--- src/rtl/piso_serializer_tx.sv ---
// Parallel-in serial-out transmitter: one-entry hold register in front of a shifter,
// with a valid-qualified bit stream, end-of-word pulse and a programmable idle gap.
module piso_serializer_tx #(
    parameter int WIDTH      = 4,
    parameter int GAP_CYCLES = 1,
    parameter bit MSB_FIRST  = 1'b1
) (
    input  logic             clk,
    input  logic             rst,
    input  logic [WIDTH-1:0] par_in,
    input  logic             load_valid,
    output logic             load_ready,
    output logic             serial_out,
    output logic             serial_valid,
    output logic             busy,
    output logic             word_done
);
    localparam int CW = $clog2(WIDTH);
    localparam int GW = (GAP_CYCLES > 1) ? $clog2(GAP_CYCLES) : 1;
    localparam logic [CW-1:0] CNT_LOAD = CW'(WIDTH - 1);
    localparam logic [GW-1:0] GAP_LOAD = (GAP_CYCLES > 0) ? GW'(GAP_CYCLES - 1) : '0;

    typedef enum logic [1:0] {IDLE, SHIFT, GAP} state_t;

    state_t           state, state_nxt;
    logic [WIDTH-1:0] shreg, shreg_nxt;
    logic [WIDTH-1:0] hold_reg;
    logic             hold_full, hold_full_nxt;
    logic [CW-1:0]    bit_cnt, cnt_nxt;
    logic [GW-1:0]    gap_cnt, gap_nxt;
    logic             so_nxt, sv_nxt, wd_nxt;
    logic             reload;
    logic             accept;

    assign accept     = load_valid && !hold_full;
    assign load_ready = !hold_full;
    assign busy       = (state != IDLE) || hold_full;

    always_comb begin
        state_nxt     = state;
        shreg_nxt     = shreg;
        cnt_nxt       = bit_cnt;
        gap_nxt       = gap_cnt;
        hold_full_nxt = hold_full;
        so_nxt        = 1'b0;
        sv_nxt        = 1'b0;
        wd_nxt        = 1'b0;
        reload        = 1'b0;
        case (state)
            IDLE: reload = hold_full;
            SHIFT: begin
                if (bit_cnt != '0) begin
                    shreg_nxt = MSB_FIRST ? (shreg << 1) : (shreg >> 1);
                    cnt_nxt   = bit_cnt - CW'(1);
                    so_nxt    = MSB_FIRST ? shreg[WIDTH-2] : shreg[1];
                    sv_nxt    = 1'b1;
                    wd_nxt    = (bit_cnt == CW'(1));
                end else if (GAP_CYCLES > 0) begin
                    state_nxt = GAP;
                    gap_nxt   = GAP_LOAD;
                    shreg_nxt = '0;
                end else if (hold_full) begin
                    reload = 1'b1;
                end else begin
                    state_nxt = IDLE;
                    shreg_nxt = '0;
                end
            end
            GAP: begin
                if (gap_cnt != '0)  gap_nxt = gap_cnt - GW'(1);
                else if (hold_full) reload = 1'b1;
                else                state_nxt = IDLE;
            end
            default: state_nxt = IDLE;
        endcase
        // Reload presents the first bit straight away so back-to-back words have no bubble.
        if (reload) begin
            state_nxt     = SHIFT;
            shreg_nxt     = hold_reg;
            cnt_nxt       = CNT_LOAD;
            so_nxt        = MSB_FIRST ? hold_reg[WIDTH-1] : hold_reg[0];
            sv_nxt        = 1'b1;
            hold_full_nxt = 1'b0;
        end
        if (accept) hold_full_nxt = 1'b1;
    end

    always_ff @(posedge clk or posedge rst) begin
        if (rst) begin
            state        <= IDLE;
            shreg        <= '0;
            bit_cnt      <= '0;
            gap_cnt      <= '0;
            hold_full    <= 1'b0;
            serial_out   <= 1'b0;
            serial_valid <= 1'b0;
            word_done    <= 1'b0;
        end else begin
            state        <= state_nxt;
            shreg        <= shreg_nxt;
            bit_cnt      <= cnt_nxt;
            gap_cnt      <= gap_nxt;
            hold_full    <= hold_full_nxt;
            serial_out   <= so_nxt;
            serial_valid <= sv_nxt;
            word_done    <= wd_nxt;
        end
    end

    always_ff @(posedge clk or posedge rst) begin
        if (rst)         hold_reg <= '0;
        else if (accept) hold_reg <= par_in;
    end
endmodule

--- config.mk ---
export PLATFORM = ihp-sg13g2
export DESIGN_NAME = piso_serializer_tx
export DESIGN_NICKNAME = d
export VERILOG_FILES = /design/src/rtl/piso_serializer_tx.sv
export SDC_FILE = /design/constraint.sdc
export NUM_CORES = 1
export LEC_CHECK = 0
export ABC_AREA = 1
export BUFFER_PORTS_ARGS = -buffer_cell sg13g2_buf_4
export CAP_MARGIN = 20
export CORE_AREA = 30 30 93 96
export DETAILED_ROUTE_END_ITERATION = 8
export DIE_AREA = 0 0 123 126
export GPL_TIMING_DRIVEN = 0
export SETUP_SLACK_MARGIN = 0.2
export SLEW_MARGIN = 30
export SYNTH_ARGS = -nofsm -noshare
export SYNTH_HDL_FRONTEND = slang
export SYNTH_SLANG_ARGS = --single-unit
export TNS_END_PERCENT = 30
--- constraint.sdc ---
create_clock -name clk -period 0.8 [get_ports clk]
set_input_delay 0.2 -clock clk [delete_from_list [all_inputs] [get_ports clk]]
set_output_delay 0.2 -clock clk [all_outputs]
set_load 0.005 [all_outputs]
======== After elaboration in Yosys (flattened, before gate mapping) ========
Index checks and enable logic that the tools add are counted.
word-level totals
  bits of input ports ..................... 7
  bits in latches ......................... 0
  output and inout port bits .............. 5
  memories ................................ 0
  flip-flop bits (word level) ............. 16
  ROM bits ................................ 0
  logic and storage cells ................. 59
  memory bits (writable) .................. 0
cells by class
  shifts and indexed selects .............. 0
  bitwise logic cells ..................... 0
  multiply operators ...................... 0
  divide/modulo/power cells ............... 0
  muxes and demuxes ....................... 27
  $add $sub $neg .......................... 2
  order comparisons ....................... 0
  eq/ne operators ......................... 8
  reductions and logical operators ........ 13
operator list
  cell                                                  number
  2-to-1 mux 1 bit                                      14
  2-to-1 mux 2 bit                                      7
  nonzero test 2 bit                                    6
  2-to-1 mux 3 bit                                      3
  != test 3 bit (second input constant)                 3
  one-hot mux 2 bit (3 select lines)                    1
  equality test 2 x 1 -> 1 bit (second input constant)  2
  != test 2 bit (second input constant)                 2
  one-hot mux 1 bit (2 select lines)                    2
  AND reduction 2 bit                                   2
  AND reduction 4 bit                                   1
  equality test 2 bit (second input constant)           1
  zero test 2 bit                                       1
  subtractor 2 x 1 -> 2 bit (second input constant)     1
  logical AND 1 bit                                     1
  zero test 1 bit                                       1
  logical OR 1 bit                                      1
  subtractor 1 bit (second input constant)              1

======== Logic depth before layout (Yosys ltp) ========
Gate-level depths: netlist (run 1).
  depth after elaboration ................. 5
  gate-level depth with buffers ........... 5

======== Worst setup path before layout (run 1) ========
No wires, ideal clock.
  path kind ............................... register to register
  from .................................... reg hold_full
  to ...................................... reg shreg[1]
  library setup time ...................... 0.125 ns
  cell stages (with the launch flop) ...... 6
  period minus slack after synthesis ...... 0.604 ns
  arrival time ............................ 0.479 ns
  setup slack ............................. 0.196 ns
  path through ............................ dfrbpq_1 inv_4 nor2_1 nor2b_1 nand2_1 nand3_1
on the way
  word-level cells in the longest chain between the ends .. 4
  elaborated cells on any way between the ends .. 5
ends and longest elaborated chain
  what                                                           line  text
  start, declared                                                28    logic hold_full, hold_full_nxt;
  start signal, assigned                                         103   hold_full <= hold_full_nxt;
  2-to-1 mux 1 bit                                               71    else if (hold_full) reload = 1'b1;
  2-to-1 mux 1 bit                                               70    if (gap_cnt != '0) gap_nxt = gap_cnt - GW'(1);
  one-hot mux 1 bit (2 select lines) (*)                         49    case (state)
  2-to-1 mux 3 bit / nonzero test 2 bit (equally long branches)  n/a
  end signal, assigned                                           100   shreg <= shreg_nxt;
  end, declared                                                  26    logic [WIDTH-1:0] shreg, shreg_nxt;
Every way passes the cells marked *; elsewhere a longest branch is shown, timed or not.
A chain may end at the register's enable or synchronous reset.

======== Final worst setup path (run 1) ========
  from .................................... reg state[1]
  to ...................................... out busy
on the way
  word-level cells in the longest chain between the ends .. 2
ends and longest elaborated chain
  what                    line  text
  start, declared         25    state_t state, state_nxt;
  start signal, assigned  99    state <= state_nxt;
  nonzero test 2 bit      37    assign busy = (state != IDLE) || hold_full;
  logical OR 1 bit        37
  end, declared           15    output logic busy,
No other way between the ends.

==> impl_metrics.ini, run 1 <==
[layout]
fin_nets = 99
syn_to_final_growth_pct = 36.1
final_area_um2 = 1550
seq_area_um2 = 742
multi_input_area_um2 = 372
antenna_cells = 0
final_util_pct = 38.7
drive_gt1_share_pct = 44.0
largest_register_ffs = 4
fill_cells = 260
final_cells = 91

[sta]
slew_headroom_pct = 92.5
rsz0062_at_grt = yes
post-route-period-util_pct = 97.1
maxSlewViolCount = 0
skew_ns = 0.00480
hold_viol_final = 0
drv_fanout = 0
fmax_mhz = 1290
fin_crit_ns = 0.776
setup-violations-final = 0
worst_pin_slew_ns = 0.188

[drt]
wl_metal2_um = 1260
ant_nets = 0
routed-wl-metal4_um = 0
vias_per_cell = 5.24
firstDrtPassIters = 4
via_count = 477
drc = 0
drtIter0Drc = 22
wl_um = 2110
wl_metal3_um = 845
wl_per_cell_um = 23.2

[pwr]
combPwrFrac_pct = 35.0
power.share.switching_pct = 25.6
ir_drop_v = 0.0102
seqPwrFrac_pct = 55.3
p_int_mw = 2.22
leakagePower_nw = 162
p_per_area_nw_per_um2 = 1920
clkPwrFrac_pct = 9.7
switching_power_mw = 0.764

[clock_network]
clkSlewWorstSetupHoldPaths_ns = 0.05
clock-root-buffer = buf_2
cts_buffers = 5
insertion_delay_ns = 0.18
cts_tree = built
cts_sinks = 15
cts_buffer_depth = 2
htreeDepth = 2
cts_hold_buffers = 0

[die]
tap-cell-count = 0
start_util_pct = 28.5
die-height_um = 126
core_area_um2 = 4010
dieArea_um2 = 15500
io_pins = 12
placementRows = 17
die_w_um = 123

[setup_path]
cp_max_fo = 2
arrival_ns = 0.58
end_kind = output pin
critPathKind = reg2out
setup.worst_path.start_class = flop
required_ns = 0.60

[synthesis]
synth-seq-area-share_pct = 64.4
yosys_warnings = 1
synth_fp_nets = 69
syn-cell-area_um2 = 1140
syn_area_per_cell_um2 = 18.4
synth_top_cell_area_share_pct = 64.4
synth_top_cells_by_area = dfrbpq_1 (64%), nand2_1 (7.0%), nand3_1 (5.6%), mux2_1 (3.2%), nor2_1 (3.2%)
postSynthCellCount = 62
yosysTopAreaCell = dfrbpq_1
ys_types = 14
ys_seq_elements = 15

[hold_path]
hp-class = in2reg

[global_route]
track_usage_pct = 2.13
overflow = 0
grt_pass1_wl_um = 3410
first_global_vias = 532
antenna_found_initial = 0
grt_max_degree = 9

[placement]
dp_cells = 76
portBuffers = 11
placed_cell_area_um2 = 1320
gpl.final_weighted_congestion = 0.491
dp.final_hpwl_um = 1530

[status]
status = complete, no violations

[job]
maxCapViolations = 0
==> power by group through the flow <==
| stage | clock, mW | combinational [mW] | sequential, mW |
|---|---|---|---|
| 2_1_floorplan | 0 | 0.439 | 1.61 |
| 3_3_place_gp | 0 | 0.686 | 1.63 |
| 3_5_place_dp | 0 | 0.716 | 1.65 |
| 4_1_cts | 0.301 | 0.898 | 1.64 |
| 5_1_grt | 0.324 | 1.15 | 1.67 |
| 6_report | 0.290 | 1.04 | 1.65 |
==> Yosys cell counts, drive strengths merged <==
cell	n
nand3	7
dfrbpq	15
o21ai	4
inv	8
a21oi	3
mux2	2
nand2	14
nor2	6
nor3	2
nor2b	1
==> repair_timing <==
action                     in CTS  in global routing
setup endpoints to repair      24                 19
setup buffers                   7                  2
pin swaps                       4                  5
resized for setup              11                 11
==> worst paths after layout <==
path	from	end	slack [ns]	depth (start not counted)
worst max-delay path	state[1]$_DFFE_PP0P_	busy	0.02	3
worst min-delay path	par_in[0]	hold_reg[0]$_DFFE_PP0P_	0.18	3
worst max register to register	state[0]$_DFFE_PP0P_	shreg[2]$_DFFE_PP0P_	0.06	5
worst min register to register	bit_cnt[0]$_DFFE_PP0P_	state[1]$_DFFE_PP0P_	0.28	1
max in group asynchronous	rst	hold_reg[3]$_DFFE_PP0P_	0.25	4
min in group asynchronous	rst	state[1]$_DFFE_PP0P_	0.37	3
==> logic make-up (layout without fill, tap and decap cells) <==
group                  Yosys count  in the layout  share of synthesized area (%)
AND/OR/NAND/NOR                 30             30                           21.9
flip-flops                      15             15                           64.4
buffers and inverters            8             37                           4.93
AO/OA/AOI/OAI                    7              7                           5.56
multiplexers                     2              2                           3.18
==> placed cells by master, fill, tap and decap left out, types with 5 or more instances in the layout <==
cell,netlist,routed
buf_2,0,8
buf_4,0,10
nand2_1,11,10
buf_1,0,5
inv_1,5,5
nand3_1,7,7
dfrbpq_1,15,11
buf_8,0,5
==> critical path, cell delays in order, from the launching register on <==
cell and delay, ns:
dfrbpq_2 0.20, inv_4 0.03, nand3_1 0.08, buf_4 0.09
==> cell type report <==
class                           instances  share of cell area [%]
Clock buffer                            5                    2.92
Clock inverter                          1                   0.350
Inverter                                8                    3.97
Multi-Input combinational cell         39                    23.9
Sequential cell                        15                    47.8
Timing Repair Buffer                   23                    21.0
==> metal layers <==
layer,share of wire (%),vias to the layer above,track usage [%]
Metal5,0,-,0
Metal1,-,271,-
Metal2,60,206,5.74
Metal3,40,0,3.11
Metal4,0,0,0
==> per-stage QoR <==
step / setup TNS (ns) / total power, mW / setup slack (ns) / hold slack [ns]
after floorplan: 0 / 2.05 / 0.196 / 0.267
after global placement: 0 / 2.32 / 0.117 / 0.283
after detailed placement: -1.26 / 2.36 / -0.158 / 0.285
after CTS: 0 / 2.84 / 0.00637 / 0.186
after global routing: -0.0344 / 3.15 / -0.0221 / 0.170
final: 0 / 2.99 / 0.0235 / 0.177
(Power assumes the default switching activity.)
==> inputs of run 2 (changes only) <==
--- a/config.mk
+++ b/config.mk
@@ -6,11 +6,12 @@
 export NUM_CORES = 1
 export LEC_CHECK = 0
 export ABC_AREA = 1
-export BUFFER_PORTS_ARGS = -buffer_cell sg13g2_buf_4
 export CAP_MARGIN = 20
 export CORE_AREA = 30 30 93 96
+export CTS_BUF_LIST = sg13g2_buf_16
 export DETAILED_ROUTE_END_ITERATION = 8
 export DIE_AREA = 0 0 123 126
+export DONT_BUFFER_PORTS = 1
 export GPL_TIMING_DRIVEN = 0
 export SETUP_SLACK_MARGIN = 0.2
 export SLEW_MARGIN = 30
==> run 2 against run 1 <==
  * Non-clock buffer count decreased by 13
  * Critical endpoint unchanged
  * Total power is 19% higher
  * Die area unchanged
  * Clock power rose to 4.1 times the previous value
  * Sequential power about the same
  * Fmax is 16% higher
  * Register-to-register slack improved by 0.09 ns
  * Critical path type unchanged
  * Critical path depth fell by 1
  * Routed wire length shrank 7.5%
  * Clock skew is 0.0029 ns lower
==> impl_metrics.ini, run 2 (synthesized netlist as in run 1, its figures left out) <==
[clock_network]
cts_hold_buffers = 0
cts_sinks = 15
htreeDepth = 2
cts_tree = built
clock-root-buffer = buf_16
clkSlewWorstSetupHoldPaths_ns = 0.02
cts_buffers = 5
cts_buffer_depth = 2
insertion_delay_ns = 0.13

[setup_path]
cp_max_fo = 4
cp_top_family = flip-flops
arrival_ns = 0.47
slowest_stage = dfrbpq_2
reg2reg_from = state[0]$_DFFE_PP0P_
cp_slowest_stage_delay_ns = 0.20
required_ns = 0.60
setup.worst_path.start_class = flop
reg2reg_to = bit_cnt[1]$_DFFE_PP0P_
cp.depth = 2
critPathKind = reg2out
reg2regPathDepth = 4
crit_buf_inv = 1
ff2ff_setup_slack_ns = 0.15
end_kind = output pin
path_cells = inv_4 > nand3_1

[layout]
antenna_cells = 0
final_util_pct = 37.0
syn_to_final_growth_pct = 29.9
final_cells = 78
largest_register_ffs = 4
fin_nets = 86
layout_common_cells = dfrbpq_1 (12), nand2_1 (10), buf_1 (8), nand3_1 (7)
drive_gt1_share_pct = 25.6
layout_commonest_cell = dfrbpq_1

[pwr]
switching_power_mw = 0.811
leakagePower_nw = 167
p_per_area_nw_per_um2 = 2400
ir_drop_v = 0.0135
power.share.switching_pct = 22.8
clkPwrFrac_pct = 33.2
combPwrFrac_pct = 20.1
p_int_mw = 2.75
seqPwrFrac_pct = 46.6

[global_route]
track_usage_pct = 2.04
grt_max_degree = 9
antenna_found_initial = 0
first_global_vias = 473
grt_pass1_wl_um = 3120
overflow = 0

[sta]
fmax_mhz = 1490
drv_fanout = 0
tns_ns = 0
maxSlewViolCount = 0
rsz0062_at_grt = yes
hold_viol_final = 0
skew_ns = 0.00192
whs_ns = 0.186
fin_crit_ns = 0.671
post-route-period-util_pct = 83.9
worst_pin_slew_ns = 0.215
setup-violations-final = 0
slew_headroom_pct = 91.4

[placement]
gpl.final_weighted_congestion = 0.491
portBuffers = 0
dp.final_hpwl_um = 1470
dp_cells = 65

[hold_path]
hold_path_depth = 2
hp-class = in2reg
hold_end = hold_reg[0]$_DFFE_PP0P_
hold_start = par_in[0]

[die]
start_util_pct = 28.5
io_pins = 12
die-height_um = 126
die_w_um = 123
dieArea_um2 = 15500
core_area_um2 = 4010
placementRows = 17
tap-cell-count = 0

[drt]
wl_per_cell_um = 25.0
drtIter0Drc = 28
wl_um = 1950
vias_per_cell = 5.63
drc = 0
ant_nets = 0
via_count = 439
firstDrtPassIters = 4

[job]
maxCapViolations = 0

[status]
status = complete, no violations
-- run 2: worst max-delay path by stage --
stage                           startpoint                     end  slack, ns
floorplan            hold_full$_DFFE_PP0P_    shreg[1]$_DFFE_PP0P_       0.20
global placement     hold_full$_DFFE_PP0P_    shreg[1]$_DFFE_PP0P_       0.10
detailed placement    state[0]$_DFFE_PP0P_    shreg[1]$_DFFE_PP0P_       0.05
CTS                  hold_full$_DFFE_PP0P_                    busy        0.1
global route        bit_cnt[0]$_DFFE_PP0P_  bit_cnt[0]$_DFFE_PP0P_       0.08
finish                state[0]$_DFFE_PP0P_                    busy       0.13
-- run 2: power by group through the flow --
stage	registers, mW	clock network (mW)	logic (mW)
final	1.66	1.18	0.716
after global routing	1.70	1.23	0.825
after CTS	1.67	1.20	0.695
after detailed placement	1.66	0	0.568
after global placement	1.65	0	0.537
after floorplan	1.61	0	0.439
-- run 2: worst register-to-register path: cells and delay by family (launching register included) --
kind                   cells  stage delay [ns]
AO/OA/AOI/OAI              1             0.08
AND/OR/NAND/NOR            2             0.16
flip-flops                 1             0.20
buffers and inverters      1             0.09
-- run 2: stage by stage --
stage	instance area [µm²]	power [mW]	setup WS, ns
finish	1480	3.56	0.129
global route	1480	3.75	0.0753
CTS	1460	3.56	0.0992
detailed placement	1160	2.23	0.0516
global placement	1140	2.18	0.103
floorplan	1140	2.05	0.196
-- run 2: final cells by class --
type / instances / area (µm²)
flip-flops and latches: 15 / 740
clock inverters: 1 / 5.44
multi-input cells: 39 / 357
fillers: 264 / 2530
repair buffers: 10 / 90.7
clock buffers: 5 / 227
inverters: 8 / 61.7
-- run 2: metal layers --
layer	up-vias	global-route usage (%)	wire [µm]
Metal3	3	3.33	873
Metal1	248	-	-
Metal2	188	5.05	1070
Metal5	-	0	0
Metal4	0	0	12
-- run 2: what timing repair did --
action | CTS | global route
pin swaps | 3 | 3
setup buffers | 5 | 2
setup endpoints to repair | 14 | 15
resized for setup | 8 | 1
